$ cat config.mk
export PLATFORM = asap7
export DESIGN_NAME = rob_retire_flat
export DESIGN_NICKNAME = d
export VERILOG_FILES = /design/src/rtl/rob_retire_if.sv /design/src/rtl/rob_retire.sv /design/src/flat_wrapper.sv
export SDC_FILE = /design/constraint.sdc
export NUM_CORES = 1
export LEC_CHECK = 0
export BUFFER_PORTS_ARGS = -buffer_cell BUFx2_ASAP7_75t_R
export CORE_MARGIN = 1.2
export CORE_UTILIZATION = 55
export CORNER = BC
export DETAILED_ROUTE_END_ITERATION = 8
export PLACE_DENSITY_LB_ADDON = 0.05
export SLEW_MARGIN = 0
export SYNTH_ARGS = -nofsm -noshare
export SYNTH_HDL_FRONTEND = slang
export SYNTH_SLANG_ARGS = --single-unit
export TNS_END_PERCENT = 50
$ cat constraint.sdc
# times in ps, capacitances in fF
create_clock -name clock -period 340 [get_ports clock]
set_input_delay 17 -clock clock [delete_from_list [all_inputs] [get_ports clock]]
set_output_delay 17 -clock clock [all_outputs]
set_load 3 [all_outputs]
$ cat src/rtl/rob_retire_if.sv
// Shared types and the dispatch / CDB / retire signal bundle for rob_retire.
// The DUT connects through the slave modport; the driving side uses master.
package rob_retire_pkg;
  localparam int XLEN = 32;
  localparam int CDB_TAG_W = 6;
  localparam logic [4:0] ZERO_REG = 5'd0;

  typedef struct packed {
    logic                 valid;
    logic [CDB_TAG_W-1:0] Tag;
    logic [XLEN-1:0]      Value;
    logic                 take_branch;
  } cdb_packet_t;
endpackage

interface rob_retire_if #(parameter int ROB_SZ = 8);
  import rob_retire_pkg::*;
  localparam int TAG_W = $clog2(ROB_SZ);

  logic              dispatch_valid;
  logic [4:0]        dispatch_dest_idx;
  logic [XLEN-1:0]   dispatch_pc;
  logic              dispatch_ready;
  logic [TAG_W-1:0]  dispatch_tag;
  cdb_packet_t       cdb_packet;
  logic              wb_regfile_en;
  logic [4:0]        wb_regfile_idx;
  logic [XLEN-1:0]   wb_regfile_data;
  logic              retire_valid;
  logic [XLEN-1:0]   retire_pc;
  logic              squash;
  logic [TAG_W:0]    rob_count;

  modport master (
    output dispatch_valid, dispatch_dest_idx, dispatch_pc, cdb_packet,
    input  dispatch_ready, dispatch_tag, wb_regfile_en, wb_regfile_idx,
           wb_regfile_data, retire_valid, retire_pc, squash, rob_count
  );

  modport slave (
    input  dispatch_valid, dispatch_dest_idx, dispatch_pc, cdb_packet,
    output dispatch_ready, dispatch_tag, wb_regfile_en, wb_regfile_idx,
           wb_regfile_data, retire_valid, retire_pc, squash, rob_count
  );
endinterface

$ cat src/rtl/rob_retire.sv
// In-order completion tracker: allocates entries at dispatch, marks them done
// from the CDB, retires in program order and flushes on a taken branch.
module rob_retire #(
  parameter int ROB_SZ = 8
) (
  input logic        clock,
  input logic        reset,
  rob_retire_if.slave rif
);
  import rob_retire_pkg::*;
  localparam int TAG_W = $clog2(ROB_SZ);

  logic [ROB_SZ-1:0] valid_q;
  logic [ROB_SZ-1:0] done_q;
  logic [ROB_SZ-1:0] br_q;
  logic [4:0]        dest_q  [ROB_SZ];
  logic [XLEN-1:0]   pc_q    [ROB_SZ];
  logic [XLEN-1:0]   value_q [ROB_SZ];

  logic [TAG_W-1:0]  head_q, head_d;
  logic [TAG_W-1:0]  tail_q, tail_d;
  logic [TAG_W:0]    count_q, count_d;

  logic              wb_en_q;
  logic [4:0]        wb_idx_q;
  logic [XLEN-1:0]   wb_data_q;
  logic              ret_valid_q;
  logic [XLEN-1:0]   ret_pc_q;
  logic              squash_q;

  logic              dispatch_fire;
  logic              retire_fire;
  logic              cdb_hit;
  logic [TAG_W-1:0]  cdb_tag;
  logic              unused_tag_hi;

  assign rif.dispatch_ready  = (count_q != (TAG_W+1)'(ROB_SZ));
  assign rif.dispatch_tag    = tail_q;
  assign rif.wb_regfile_en   = wb_en_q;
  assign rif.wb_regfile_idx  = wb_idx_q;
  assign rif.wb_regfile_data = wb_data_q;
  assign rif.retire_valid    = ret_valid_q;
  assign rif.retire_pc       = ret_pc_q;
  assign rif.squash          = squash_q;
  assign rif.rob_count       = count_q;
  assign unused_tag_hi       = ^rif.cdb_packet.Tag[CDB_TAG_W-1:TAG_W];

  // Fire conditions and pointer/occupancy next state; squash_q blocks all activity.
  always_comb begin
    cdb_tag       = rif.cdb_packet.Tag[TAG_W-1:0];
    dispatch_fire = rif.dispatch_valid && rif.dispatch_ready && !squash_q;
    cdb_hit       = rif.cdb_packet.valid && valid_q[cdb_tag] && !squash_q;
    retire_fire   = valid_q[head_q] && done_q[head_q] && !squash_q;
    head_d        = head_q;
    tail_d        = tail_q;
    count_d       = count_q;
    if (squash_q) begin
      head_d  = '0;
      tail_d  = '0;
      count_d = '0;
    end else begin
      if (dispatch_fire) begin
        tail_d = tail_q + TAG_W'(1);
      end else begin
        tail_d = tail_q;
      end
      if (retire_fire) begin
        head_d = head_q + TAG_W'(1);
      end else begin
        head_d = head_q;
      end
      count_d = count_q + (TAG_W+1)'(dispatch_fire) - (TAG_W+1)'(retire_fire);
    end
  end

  // Control state and registered retire outputs.
  always_ff @(posedge clock) begin
    if (reset) begin
      head_q      <= '0;
      tail_q      <= '0;
      count_q     <= '0;
      valid_q     <= '0;
      done_q      <= '0;
      wb_en_q     <= 1'b0;
      wb_idx_q    <= 5'd0;
      wb_data_q   <= '0;
      ret_valid_q <= 1'b0;
      ret_pc_q    <= '0;
      squash_q    <= 1'b0;
    end else begin
      head_q  <= head_d;
      tail_q  <= tail_d;
      count_q <= count_d;
      if (squash_q) begin
        valid_q <= '0;
        done_q  <= '0;
      end else begin
        if (dispatch_fire) begin
          valid_q[tail_q] <= 1'b1;
          done_q[tail_q]  <= 1'b0;
        end
        if (cdb_hit) begin
          done_q[cdb_tag] <= 1'b1;
        end
        // Retire clear is last so it wins over a duplicate CDB to the head.
        if (retire_fire) begin
          valid_q[head_q] <= 1'b0;
          done_q[head_q]  <= 1'b0;
        end
      end
      ret_valid_q <= retire_fire;
      wb_en_q     <= retire_fire && (dest_q[head_q] != ZERO_REG);
      squash_q    <= retire_fire && br_q[head_q];
      if (retire_fire) begin
        wb_idx_q  <= dest_q[head_q];
        wb_data_q <= value_q[head_q];
        ret_pc_q  <= pc_q[head_q];
      end else begin
        wb_idx_q  <= wb_idx_q;
        wb_data_q <= wb_data_q;
        ret_pc_q  <= ret_pc_q;
      end
    end
  end

  // Entry payload; only read behind valid/done, so it needs no reset.
  always_ff @(posedge clock) begin
    if (!reset && !squash_q) begin
      if (dispatch_fire) begin
        dest_q[tail_q] <= rif.dispatch_dest_idx;
        pc_q[tail_q]   <= rif.dispatch_pc;
      end
      if (cdb_hit) begin
        value_q[cdb_tag] <= rif.cdb_packet.Value;
        br_q[cdb_tag]    <= rif.cdb_packet.take_branch;
      end
    end
  end
endmodule

$ cat src/flat_wrapper.sv
// flat-port wrapper written by rule: the top's interface ports become plain ports
module rob_retire_flat import rob_retire_pkg::*;
#(
  parameter int ROB_SZ = 8
)
  (clock, reset, rif_dispatch_valid, rif_dispatch_dest_idx, rif_dispatch_pc, rif_cdb_packet, rif_dispatch_ready, rif_dispatch_tag, rif_wb_regfile_en, rif_wb_regfile_idx, rif_wb_regfile_data, rif_retire_valid, rif_retire_pc, rif_squash, rif_rob_count);
  rob_retire_if #(.ROB_SZ(ROB_SZ)) rif_i ();
  input logic clock;
  input logic reset;
  input wire logic [$bits(rif_i.dispatch_valid)-1:0] rif_dispatch_valid;
  input wire logic [$bits(rif_i.dispatch_dest_idx)-1:0] rif_dispatch_dest_idx;
  input wire logic [$bits(rif_i.dispatch_pc)-1:0] rif_dispatch_pc;
  input wire logic [$bits(rif_i.cdb_packet)-1:0] rif_cdb_packet;
  output wire logic [$bits(rif_i.dispatch_ready)-1:0] rif_dispatch_ready;
  output wire logic [$bits(rif_i.dispatch_tag)-1:0] rif_dispatch_tag;
  output wire logic [$bits(rif_i.wb_regfile_en)-1:0] rif_wb_regfile_en;
  output wire logic [$bits(rif_i.wb_regfile_idx)-1:0] rif_wb_regfile_idx;
  output wire logic [$bits(rif_i.wb_regfile_data)-1:0] rif_wb_regfile_data;
  output wire logic [$bits(rif_i.retire_valid)-1:0] rif_retire_valid;
  output wire logic [$bits(rif_i.retire_pc)-1:0] rif_retire_pc;
  output wire logic [$bits(rif_i.squash)-1:0] rif_squash;
  output wire logic [$bits(rif_i.rob_count)-1:0] rif_rob_count;
  assign rif_i.dispatch_valid = rif_dispatch_valid;
  assign rif_i.dispatch_dest_idx = rif_dispatch_dest_idx;
  assign rif_i.dispatch_pc = rif_dispatch_pc;
  assign rif_i.cdb_packet = rif_cdb_packet;
  assign rif_dispatch_ready = rif_i.dispatch_ready;
  assign rif_dispatch_tag = rif_i.dispatch_tag;
  assign rif_wb_regfile_en = rif_i.wb_regfile_en;
  assign rif_wb_regfile_idx = rif_i.wb_regfile_idx;
  assign rif_wb_regfile_data = rif_i.wb_regfile_data;
  assign rif_retire_valid = rif_i.retire_valid;
  assign rif_retire_pc = rif_i.retire_pc;
  assign rif_squash = rif_i.squash;
  assign rif_rob_count = rif_i.rob_count;
  rob_retire #(.ROB_SZ(ROB_SZ)) u_core (.clock(clock), .reset(reset), .rif(rif_i));
endmodule
# ---- Word level (Yosys, flattened, before mapping)
# Memory sizes are Yosys's and may differ from the RTL's. A register that Yosys moved wholly into a read port is not among the register bits.
# Index checks and enable logic that the tools add are counted.
# W data, S select, Z words.
dict set report word_totals {
  inputBits 80
  out_inout_bits 80
  n_memories 3
  ff_bits 42
  ramBits 552
  wordCells 82
}
# name words width read_ports rd_clocked_by_memory_dff write_ports line_no
set mem_list {}
lappend mem_list {u_core.pc_q 8 32 1 1 1 rob_retire.sv:17} ;# logic [XLEN-1:0] pc_q [ROB_SZ];
lappend mem_list {u_core.value_q 8 32 1 1 1 rob_retire.sv:18} ;# logic [XLEN-1:0] value_q [ROB_SZ];
lappend mem_list {u_core.dest_q 8 5 1 1 1 rob_retire.sv:16} ;# logic [4:0] dest_q [ROB_SZ];
dict set report op_classes {
  n_reduce_logical 17
  bitwise_logic 7
  n_mux 34
  magnitude_cmp 6
  n_eq_ne 1
  add_sub_neg 4
}
# operator n
set ops {}
lappend ops {{$mux W8} 11}
lappend ops {{$and A8 B8 Y8} 3}
lappend ops {{$not A8 Y8} 2}
lappend ops {{$or A8 B8 Y8} 2}
lappend ops {{$mux W1} 13}
lappend ops {{$bmux W1 S3} 4}
lappend ops {{$logic_and A1 B1 Y1} 12}
lappend ops {{$lt A3 B4 Y1 const B} 3}
lappend ops {{$demux W1 S3} 3}
lappend ops {{$ge A3 B1 Y1 const B} 3}
lappend ops {{$bwmux W8} 1}
lappend ops {{$add A3 B1 Y3 const B} 2}
lappend ops {{$mux W3} 2}
lappend ops {{$reduce_bool A5 Y1} 1}
lappend ops {{$add A4 B1 Y4} 1}
lappend ops {{$ne A4 B4 Y1 const B} 1}
lappend ops {{$sub A4 B1 Y4} 1}
lappend ops {{$logic_not A1 Y1} 2}
lappend ops {{$reduce_and A2 Y1} 1}
lappend ops {{$reduce_or A2 Y1} 1}

# ---- Depth between registers and ports, before layout
# Gate-level depths: netlist of run 1.
dict set report logic_depth {
  word_depth 15
  mapped_depth 11
  mapped_depth_nobuf 10
}

# ---- Least setup slack after synthesis of run 1
# Ideal clock, no wire load.
dict set report synth_timing {
  kind {register to register}
  start {register u_core.head_q[0]}
  end {register u_core.count_q[2] (netlist: u_core.rif.rob_count[2])}
  path_buffers 2
  setup_ps 15.0
  path_stages_with_launch 12
  period_less_slack_ps 257.4
  arrival_ps 242.4
  required_time_ps 325.0
  setup_slack_ps 82.6
  cell_sequence {DFFHQNx1 -> BUFx6f -> OR3x1 -> OA21x2 -> AOI22x1 -> AND3x1 -> BUFx2 -> AND2x2 -> FAx1 -> XNOR2x2 -> XNOR2x2 -> AND2x2}
}
dict set report synth_between {
  elab_chain_len 5
  word_cells_on_any_way 7
  cone_classes {add/sub: 1; mux: 4; reduce/logical: 2}
}
# item line_no
set synth_rtl {}
lappend synth_rtl {{start, declared} rob_retire.sv:20} ;# logic [TAG_W-1:0] head_q, head_d;
lappend synth_rtl {{start signal, assigned} rob_retire.sv:79} ;# head_q <= '0;
lappend synth_rtl {{start signal, assigned} rob_retire.sv:91} ;# head_q <= head_d;
lappend synth_rtl {{$bmux W1 S3} rob_retire.sv:53} ;# retire_fire = valid_q[head_q] && done_q[head_q] && !squash_q;
lappend synth_rtl {{$mux W1 (implied by the code)} rob_retire.sv:53}
lappend synth_rtl {{$logic_and A1 B1 Y1 (*) (2 in a row)} rob_retire.sv:53}
lappend synth_rtl {{$sub A4 B1 Y4 (*)} rob_retire.sv:72} ;# count_d = count_q + (TAG_W+1)'(dispatch_fire) - (TAG_W+1)'(retire_fire);
lappend synth_rtl {{end signal, assigned} rob_retire.sv:93} ;# count_q <= count_d;
lappend synth_rtl {{end, declared} rob_retire.sv:22} ;# logic [TAG_W:0] count_q, count_d;
# Every way passes the cells marked *; elsewhere a longest branch is shown, timed or not. The select of a mux whose other input is x is not followed.
# A chain may end at the register's enable or synchronous reset.

# ---- Final worst setup path of run 1
dict set report layout_timing {
  start {register u_core.head_q[0]}
  end {register u_core.wb_data_q[25] (netlist: u_core.rif.wb_regfile_data[25]) (read register of u_core.value_q)}
}
dict set report layout_between {
  elab_chain_len 4
  word_cells_on_any_way 6
  cone_classes {mux: 4; reduce/logical: 2}
}
# item line_no
set layout_rtl {}
lappend layout_rtl {{$bmux W1 S3} rob_retire.sv:53}
lappend layout_rtl {{$mux W1 (implied by the code)} rob_retire.sv:53}
lappend layout_rtl {{$logic_and A1 B1 Y1 (2 in a row)} rob_retire.sv:53}
lappend layout_rtl {{end, declared} rob_retire.sv:26} ;# logic [XLEN-1:0] wb_data_q;
# Parallel ways exist; a longest one is shown, timed or not. The select of a mux whose other input is x is not followed.

==> flow_results.org, run 1 <==
** CTS
- The later pin in the worst-skew pair is clocked with a latency of 73 ps.
- No sink is reached through more buffers than the 3 on the longest clock path.
- TritonCTS built the clock tree.
- H-tree levels :: 2
- The tree is rooted in a BUFx8.
- The number of clock buffers added by TritonCTS is 35.
- In this run the post-CTS setup repair buffer count came out at 0.
- Clock-pin slew was measured on the worst setup and hold paths at 16 ps.
- Gates resized during post-CTS repair numbered 0.
- Clock sink count :: 661

** Timing
- Worst Clk Skew :: 8.79 ps
- Final sum of negative setup slack :: 0 ps
- Setup violations remaining at the end of the flow were counted as 0.
- RSZ-0062 raised after global routing :: no
- Final Hold Vio Count :: 0
- Worst slack on hold paths :: 4.14 ps
- Worst Max-Slew Pin Slew :: 300 ps
- Clock period minus worst slack :: 319 ps
- Setup slack on the critical path of the routed design comes to 20.8 ps.
- Measured against its own limit, the worst slew margin works out to 6.33%.
- In the finished design, the share of the clock period the worst path needs comes to 93.9%.
- The final number of max-transition violations is 0.
- Achievable clock frequency :: 3130 MHz

** Place
- Placement Setup Slack :: 57.5 ps
- Routability Congestion :: 0.545
- The HPWL after detailed placement is 5230 microns.
- IO Port Bufs :: 156
- Placed Instances :: 3639

** Cells and area
- The top cell types in the final layout, fill and taps aside, are 658 x DFFHQNx1, 494 x AO21x1, 482 x BUFx2.
- Area growth from synthesis to layout :: 10.2%
- Leading cell type in the layout, fill and taps excluded :: DFFHQNx1
- Final-stage net count :: 3822
- The post-route netlist has 32.8% of its cells at a drive strength greater than 1.
- The count of cells in the finished layout, fillers not included, comes to 4022.
- Antenna cells :: 0

** Floorplan
- From left edge to right edge, the die measures 30.4 microns.
- Placeable core area :: 776 sq um
- For this design the top-level I/O count stands at 160.
- In this run the core area contains 103 standard-cell rows.
- Initial cell density of the core :: 55.5%
- The die is 30.4 microns tall.
- DIE AREA :: 924 sq um

** Logic synthesis
- Adder and majority gate portion of the synthesized area :: 0.0474%
- Netlist area before placement :: 431 sq um
- Xor-xnor portion of the synthesized cell area :: 0.112%
- Register bit count reported by yosys :: 661
- Yosys Warn Count :: 1
- Share of the synthesized area in compound gates (AO/OA/AOI/OAI) :: 24.9%
- Of the total synthesized cell area, the portion taken by AND, OR, NAND and NOR gates is 21.4%.
- Post-synthesis instance total :: 3426
- In this run the mean area of a mapped cell was 0.126 sq um.
- After synthesis, the largest family of logic cells by area is compound AO/OA/AOI/OAI gates.
- Syn Nets :: 3507
- For this run, the register share of the synthesized area comes to 44.7%.
- Number of unique standard cell types used by synthesis :: 30

** Worst setup path
- The endpoint identified for the worst register-to-register timing path is u_core.rif.wb_regfile_data[25].
- Of all nets on the critical path, the largest fanout is 120.
- STA puts the critical path data arrival time at 379 ps.
- For the worst flop-to-flop path, the logic depth is 6.
- Timing startpoint of the critical path :: u_core.head_q[0]
- The worst setup path is launched from a register.
- For flop-to-flop paths, the worst setup slack is 21 ps.
- The worst register-to-register path begins at u_core.head_q[0].
- The critical path in this run is classified as reg2reg.
- Last element of the critical path :: u_core.rif.wb_regfile_data[25]
- The worst setup path is captured at a register.
- At the worst endpoint, the required time is 400 ps.

** Power
- Register share of total power :: 51.4%
- IR analysis of the VDD net gives a maximum drop of 7.53 mV.
- Power spread over the standard cell area amounts to 18300 nW/um^2.
- Net Sw Frac :: 25.7%
- The share of total power dissipated in combinational logic is 22.9%.
- For this design the static power due to leakage is 317 nW.
- The share of total power dissipated in the clock network is 25.7%.
- Internal power :: 6.45 mW
- Net switching component of the power :: 2.24 mW

** GRT
- Global routing consumed, over all layers together, 11.3% of the routing resources.
- Global-route wire length before repair :: 14000 microns
- Grt total ovfl :: 0
- Pin count of the biggest net entering global routing :: 130
- The via count of the first global-routing pass came to 27500.

** Min path
- Hold Startpoint :: rif_cdb_packet[23]
- The worst hold path belongs to the class in2reg.

** Outcome
- The flow ran to the end, and the final reports show no timing, DRC or antenna violations.

** Detailed routing
- DRT iter0 DRCs :: 679
- Dividing the detail-routed wire length by the instance count gives 2.22 microns.
- Number of nets with antenna violations after routing :: 0
- Total number of vias :: 29900
- The final layout contains routed wiring with a total length of 8920 microns.
- For this run, the detailed router's first-pass iteration total came to 4.
- DRC violation count after routing :: 0
- In the routed layout, each cell is associated on average with a via count of 7.44.

** Run
- Across the run, the number of max-cap violations was 0.
## area by class of cell
type | instances | area (sq um)
Fill cell | 4032 | 302
Multi-Input combinational cell | 2117 | 201
Sequential cell | 661 | 193
Timing Repair Buffer | 542 | 41.8
Inverter | 384 | 16.9
Clock buffer | 57 | 14.7
Tap cell | 258 | 7.52
Clock inverter | 3 | 0.292
## cells in the mapped netlist
master,n,area (sq um)
AND2x2,49,4.29
AND3x1,17,1.49
AND4x1,6,0.612
AO21x1,494,43.2
AO222x2,1,0.175
AO22x1,3,0.394
AO31x2,2,0.467
AO32x1,6,0.700
AOI211x1,1,0.175
AOI22x1,2,0.292
BUFx2,205,14.9
BUFx3,37,3.24
BUFx4f,10,1.17
BUFx6f,12,1.75
DFFHQNx1,661,193
FAx1,1,0.204
INVx1,382,16.7
INVx2,2,0.117
NAND2x1,452,39.5
NAND2x2,1,0.146
NAND3x1,1,0.160
NOR2x1,358,31.3
OA211x2,366,42.7
OA21x2,182,18.6
OA31x2,1,0.219
OAI21x1,2,0.233
OR2x2,7,0.612
OR3x1,156,13.6
OR4x1,6,0.612
XNOR2x2,3,0.481
## per-layer routing
metal  track usage (%)  wire, microns
M5                1.70            175
M6                   0              0
M2                26.9           3570
M4                1.58            666
M3                24.5           4510
M7                   0              0
## worst min-delay path by stage
stage	endpoint	slack (ps)	depth (start not counted)
after global placement	u_core.value_q[5][25]	42	2
after CTS	u_core.value_q[5][23]	0.01	5
after floorplan	u_core.br_q[5]	21	1
after global routing	u_core.value_q[7][22]	0.2	5
final	u_core.value_q[7][22]	4	5
after detailed placement	u_core.value_q[5][8]	42	2
## power by group through the flow
| stage | Combinational [mW] | Clock [mW] | Sequential, mW |
|---|---|---|---|
| final | 1.99 | 2.23 | 4.47 |
| after global routing | 2.09 | 2.32 | 4.50 |
| after CTS | 1.99 | 2.25 | 4.47 |
| after detailed placement | 1.83 | 0 | 4.57 |
| after global placement | 1.80 | 0 | 4.56 |
| after floorplan | 1.68 | 0 | 4.53 |
## stage by stage
stage	cell area [sq um]	utilization (%)	total power [mW]
detailed placement	436	56.2	6.40
global route	475	61.1	8.92
floorplan	431	-	6.21
CTS	475	61.1	8.71
finish	475	61.1	8.69
global placement	436	56.2	6.36
## repair_timing
item,in CTS,in global routing
hold endpoints to repair,570,1
hold buffers,322,1
endpoints found under the setup margin,0,0
## cells by family after synthesis
| group | Yosys count |
|---|---|
| XOR/XNOR | 3 |
| flip-flops | 661 |
| buffers and inverters | 648 |
| adder cells (fa/ha/maj) | 1 |
| AO/OA/AOI/OAI | 1060 |
| AND/OR/NAND/NOR | 1053 |
## sequential cells by signal, indices dropped and copies added (netlist names), named ones only
register and count:
u_core.br_q 8, u_core.dest_q 40, u_core.done_q 8, u_core.head_q 3
u_core.pc_q 256, u_core.rif.dispatch_tag 3, u_core.rif.retire_pc 32, u_core.rif.retire_valid 1
u_core.rif.rob_count 4, u_core.rif.squash 1, u_core.rif.wb_regfile_data 32, u_core.rif.wb_regfile_en 1
u_core.rif.wb_regfile_idx 5, u_core.valid_q 8, u_core.value_q 256
## worst max-delay path: stages (launching register included)
cell	delay [ps]
DFFHQNx3	66
BUFx6f	33
NAND2x1	43
OA211x2	25
OR3x1	13
AO21x1	16
OA211x2	20
Note: power is estimated with default switching activity, not from simulation.
==> inputs of run 2 (changes only) <==
Settings changed: CORE_MARGIN 1.2 to 1, SLEW_MARGIN 0 to unset.
==> run 2 against run 1 <==
Against the previous run:
- sequential power barely moved
- die area shrank 2.6%
- utilization increased by 0.15 points
- critical path depth rose by 1
- register-to-register slack better by 4 ps
- critical path type unchanged
==> flow_results.org, run 2 (synthesized netlist as in run 1, its figures left out) <==
** Detailed routing
- The detailed router finished its first iteration with 590 violations.
- Total number of vias :: 29900
- After detailed routing, the number of vias per cell comes to 7.41.
- DRC violation count after routing :: 0
- Wirelength, routed :: 9010 microns
- After detailed routing, the average wire length per cell comes to 2.23 microns.
- Number of nets with antenna violations after routing :: 0
- The first detailed-routing pass took 4 iterations.

** Floorplan
- Row generation in the floorplan step produced 103 rows.
- DIE AREA :: 899 sq um
- The die is 30.0 microns tall.
- Placeable core area :: 776 sq um
- Die width :: 30.0 microns
- Number of top-level pins :: 160
- Initial cell density of the core :: 55.5%

** Place
- Placement Setup Slack :: 55.0 ps
- During placement, the flow inserted port buffers numbering 156.
- Routability Congestion :: 0.554
- Placed Instances :: 3646
- Once detailed placement completed, the half-perimeter wirelength came to 5310 microns.

** Worst setup path
- Worst reg-to-reg path cell count :: 7
- The critical path goes through BUFx6f -> BUFx6f -> NAND2x1 -> OA211x2 -> OR3x1 -> AO21x1 -> OA211x2.
- Reg2reg setup slack :: 25 ps
- In this run the critical register-to-register path is launched from u_core.head_q[0].
- Data on the critical path arrives at its endpoint at 375 ps.
- STA classifies the critical path startpoint as a register.
- Data on the critical path is required at its endpoint by 400 ps.
- Together, buffers and inverters on the worst path number 2.
- On the critical path, the stage with the largest delay is an instance of DFFHQNx3.
- Endpoint type of the worst setup path :: register
- Worst path top cell family by delay :: buffers and inverters
- Critical path depth :: 7
- Endpoint of the worst-slack reg-to-reg timing path :: u_core.rif.retire_pc[14]
- The largest single stage delay on the critical path is 63 ps.
- Tracing the worst setup path back leads to its startpoint at u_core.head_q[0].
- By startpoint and endpoint, the worst setup path is classified as reg2reg.
- In this run the worst setup path terminates at u_core.rif.retire_pc[14].
- Along the worst path, the maximum fanout reaches 63.

** Cells and area
- In the final design database the tool counted 3830 nets.
- Proportion of layout cells with a drive suffix above 1 :: 33.0%
- The largest registers in the layout are u_core.pc_q (256), u_core.value_q (256), u_core.dest_q (40).
- Number of standard cells in the layout, taps in and fillers out :: 4033
- Leaving out fill and tap cells, the most frequent cell in the layout is DFFHQNx1.
- In the layout the commonest cells are 658 x DFFHQNx1, 494 x AO21x1, 488 x BUFx2.
- Area growth from synthesis to layout :: 10.4%
- The repair_antennas step left the layout with diodes totalling 0.

** Power
- Design Power :: 8.69 mW
- For this design the static power due to leakage is 319 nW.
- Power density over the cells :: 18300 nW/um^2
- IR drop worst, VDD :: 8.68 mV

** Timing
- For the pin with the worst max-slew slack, the measured transition is 196 ps.
- Worst Clk Skew :: 7.44 ps
- Number of setup violations in the final report :: 0
- Across all hold checks on the routed design, the worst slack comes to 3.50 ps.
- In this run the tightest slew margin relative to its limit is 38.9%.
- Final sum of negative setup slack :: 0 ps
- Achievable clock frequency :: 3170 MHz
- Setup repair after global routing left no endpoint under its margin.
- The final number of max-transition violations was 0.
- Of the available clock period, the critical path in the final layout requires 92.8%.
- Clock period minus worst slack :: 315 ps
- PnR worst setup slack :: 24.5 ps
- The hold violation total from the final report came to 0.

** CTS
- Counting every sink on the clock net gives 661.
- Clock tree synthesis inserted a total of 36 buffers.
- Reg clk slew, reported paths :: 15 ps
- The number of hold buffers added after CTS was 323.
- TritonCTS clock tree :: done
- Number of gates resized after cts :: 0
- In this run the clock root is driven by a BUFx8.
- Clock latency on the worst-skew pair :: 72 ps
- The clock tree synthesis step divided the H-tree into 2 levels.
- Post-CTS Repair Setup Buffers :: 0
- The clock passes through at most 3 buffers.

** GRT
- Global routing used 11.8% of the available tracks.
- The global routing stage identified its most utilized layer as M2.
- M3 demand-to-capacity share in global routing :: 26.0%
- Grt total ovfl :: 0
- Global-route wire length before repair :: 14100 microns
- Global routing used 27.5% of the available M2 tracks.
- Entering global routing, the biggest net connects 130 pins.
- M4 track demand over resource :: 1.99%
- Vias in the first global route :: 27600

** Run
- Max-Cap Viols :: 0

** Min path
- Class of the tightest hold or removal check :: in2reg
- Worst Hold Depth :: 5

** Outcome
- Status :: complete, no violations
[run 2: cell count changes in the layout (fill, tap and decap cells not counted)]
cell and change:
INVx3 +5, BUFx6f +10, BUFx2 +6, BUFx4f -6
BUFx3 -3, INVx5 -1
[run 2: worst min path at each step]
stage,startpoint,endpoint,slack (ps)
after floorplan,rif_cdb_packet[0],u_core.br_q[5],21
after global placement,rif_dispatch_dest_idx[3],u_core.dest_q[2][3],42
after detailed placement,rif_dispatch_dest_idx[3],u_core.dest_q[7][3],42
after CTS,rif_cdb_packet[12],u_core.value_q[6][11],0.05
after global routing,rif_cdb_packet[0],u_core.br_q[0],0.3
final,rif_dispatch_pc[26],u_core.pc_q[1][26],4
[run 2: final cells by class]
| type | count | area (sq um) |
|---|---|---|
| tap | 258 | 7.52 |
| clock buffer | 57 | 14.4 |
| fill | 4075 | 300 |
| clock inverter | 7 | 0.554 |
| multi-input combinational | 2117 | 201 |
| sequential | 661 | 193 |
| inverter | 384 | 16.9 |
| timing repair buffer | 549 | 43.0 |
[run 2: power by group]
part	switching (mW)	internal (mW)
clock network	1.03	1.19
logic	0.758	1.24
registers	0.455	4.01
total	2.25	6.44
[run 2: per-stage QoR]
step / util [%] / area [sq um]
after CTS: 61.3 / 476
after global routing: 61.3 / 476
after detailed placement: 56.3 / 437
after global placement: 56.3 / 437
after floorplan: - / 431
final: 61.3 / 476
[run 2: layer usage]
layer  routed length, microns  vias up
M2                       3510    16400
M3                       4600     1346
M4                        708      162
M5                        183        0
M7                          0        -
M1                          -    11900
M6                          0        0
[run 2: tightest hold or removal path, cell delays in order]
cell,delay [ps]
BUFx2,11
BUFx2,12
BUFx2,12
BUFx2,18
AO21x1,17
==> inputs of run 3 (changes only) <==
Settings changed: REMOVE_ABC_BUFFERS set to 1.
==> run 3 against run 2 <==
Against the previous run:
- the flow now finishes with violations (slew limit)
- combinational power is essentially flat
- register-to-register slack worse by 11 ps
- non-clock buffer count up 6
- clock skew down 0.86 ps
- utilization barely moved
- via count up 0.32%
- power fell by 0.29%
- die area did not move
- hold slack better by 0.29 ps
- largest power group unchanged
==> flow_results.org, run 3 (synthesized netlist as in run 1, its figures left out) <==
** Outcome
- Status :: complete, but fails checks
- The checks that failed: slew limit.

** Floorplan
- Number of standard-cell rows in the floorplan :: 103
- Number of top-level pins :: 160
- Die Ht :: 30.0 microns
- The core region is 776 sq um.
- The die covers 899 sq um.
- From left edge to right edge, the die measures 30.0 microns.
- The initial utilization of the core area, before any placement, comes to 55.5%.

** Timing
- Final cycle utilization of the critical path :: 96.0%
- Clock skew on the completed layout was measured at 6.58 ps.
- Worst Max-Slew Pin Slew :: 352 ps
- Final Hold Vio Count :: 0
- The worst path needs 326 ps of the cycle, external delays included.
- Achievable clock frequency :: 3060 MHz
- Final number of max-transition violations :: 36
- Number of setup violations in the final report :: 0
- Setup repair after global routing left no endpoint under its margin.
- Worst slew slack as a fraction of its limit :: -9.98%
- Setup slack on the critical path of the routed design comes to 13.6 ps.
- Final sum of negative setup slack :: 0 ps

** Cells and area
- Leading cell type in the layout, fill and taps excluded :: DFFHQNx1
- The net count of the finished layout is 3836.
- 0 antenna diodes ended up in the layout.
- The largest registers in the layout are u_core.pc_q (256), u_core.value_q (256), u_core.dest_q (40).
- Final design area excluding fillers :: 476 sq um
- Most frequent cells in the layout :: 658 x DFFHQNx1, 494 x AO21x1, 484 x BUFx2
- Area growth from synthesis to layout :: 10.5%
- The post-route netlist has 33.1% of its cells at a drive strength greater than 1.
- Counting the fill cells in the layout gives 4051.
- After the flow finishes, the layout carries non-filler instances totaling 4035.

** CTS
- TritonCTS clock tree :: done
- The clock tree synthesis step divided the H-tree into 2 levels.
- After clock tree synthesis, the clock-pin slew on the worst setup and hold paths is 14 ps.
- The tree is rooted in a BUFx8.
- Number of buffers between clock root and the deepest sink :: 3
- TritonCTS created 36 clock buffers.
- For the worst-skew pair, the clock arrives at the later sink with an insertion delay of 72 ps.
- Number of gates resized after cts :: 0
- The clock drives 661 sinks.

** GRT
- Vias in the first global route :: 27300
- For this run, the total global-route usage over all layers was measured as 11.8%.
- Entering global routing, the biggest net connects 121 pins.
- Global-route wire length before repair :: 14000 microns
- Summed over all layers, the global routing overflow is 0.

** Worst setup path
- Largest stage delay, worst path :: 61 ps
- Library cell appearing most often on the critical path :: OA211x2
- The kind of cell with the highest combined delay along the critical path is simple AND/OR/NAND/NOR gates.
- Data on the critical path is required at its endpoint by 400 ps.
- Together, buffers and inverters on the worst path number 1.
- For this design, the slowest cell found on the critical path is DFFHQNx3.
- Data arrives at the worst endpoint at 386 ps.
- Endpoint type of the worst setup path :: register
- CP cell instances :: BUFx6f -> NAND2x1 -> OA211x2 -> OR3x1 -> AO21x1 -> OA211x2
- Along the worst path, the maximum fanout reaches 120.
- The worst setup path is of the reg2reg kind.
- Startpoint class of the critical path :: register

** Detailed routing
- Wirelength, routed :: 9000 microns
- DRT iter0 DRCs :: 667
- Number of nets with antenna violations after routing :: 0
- DRC violation count after routing :: 0
- Post-detailed-route wirelength per cell :: 2.23 microns
- Total number of vias :: 30000
- Before antenna repair, the detailed router went through 4 iterations.
- Using the TritonRoute via totals, the vias-per-cell ratio works out to 7.43.

** Power
- Reported leakage power :: 319 nW
- Dividing total power by cell area gives a power density of 18200 nW/um^2.
- IR drop worst, VDD :: 7.02 mV

** Place
- Placed Instances :: 3650
- Placement Setup Slack :: 55.5 ps
- The HPWL after detailed placement is 5300 microns.
- Routability Congestion :: 0.562
- In this run the tool buffered the top-level ports with 156 buffer cells.
- DP Area :: 438 sq um

** Run
- Max-Cap Viols :: 0

** Min path
- The path class of the tightest hold or removal check is in2reg.
run 3: path summary, 6_finish.rpt:
check	from	to	slack, ps	cells after the start
setup / recovery	u_core.head_q[0]	u_core.rif.retire_pc[7]	14	6
hold / removal	rif_cdb_packet[15]	u_core.value_q[6][14]	4	5
setup reg to reg	u_core.head_q[0]	u_core.rif.retire_pc[7]	14	6
hold reg to reg	u_core.valid_q[3]	u_core.valid_q[3]	44	1
run 3: worst min-delay path: stages:
cell and delay, ps:
BUFx2 10, BUFx2 12, BUFx2 12, BUFx2 18
AO21x1 17
run 3: report_power, final:
group / switching [mW] / total, mW / internal, mW
combinational: 0.755 / 1.99 / 1.24
clock: 1.04 / 2.21 / 1.17
sequential: 0.455 / 4.47 / 4.01
total: 2.25 / 8.67 / 6.42
run 3: layer usage:
metal,track usage (%),up-vias,wire length (microns)
M7,0,-,0
M6,0,0,0
M5,1.47,0,161
M4,1.99,164,714
M3,25.4,1430,4520
M2,28.4,16400,3610
M1,-,12000,-
run 3: cell type report:
class	count	area, sq um	area share, %
Inverter	384	16.9	3.54
Clock buffer	54	14.1	2.97
Multi-Input combinational cell	2117	201	42.1
Sequential cell	661	193	40.5
Tap cell	258	7.52	1.58
Clock inverter	6	0.773	0.162
Timing Repair Buffer	555	43.5	9.13
run 3: what timing repair did:
action                    4_1_cts  5_1_grt
hold buffers                  319        6
hold endpoints to repair      570       12
setup buffers                   0        0
run 3: metrics by stage:
| stage | utilization, % | total power, mW | hold slack (ps) |
|---|---|---|---|
| global placement | 56.4 | 6.36 | 41.4 |
| global route | 61.3 | 8.89 | 0.0349 |
| detailed placement | 56.4 | 6.40 | 41.6 |
| floorplan | - | 6.25 | 20.6 |
| finish | 61.3 | 8.67 | 3.79 |
| CTS | 61.3 | 8.68 | 0.00323 |
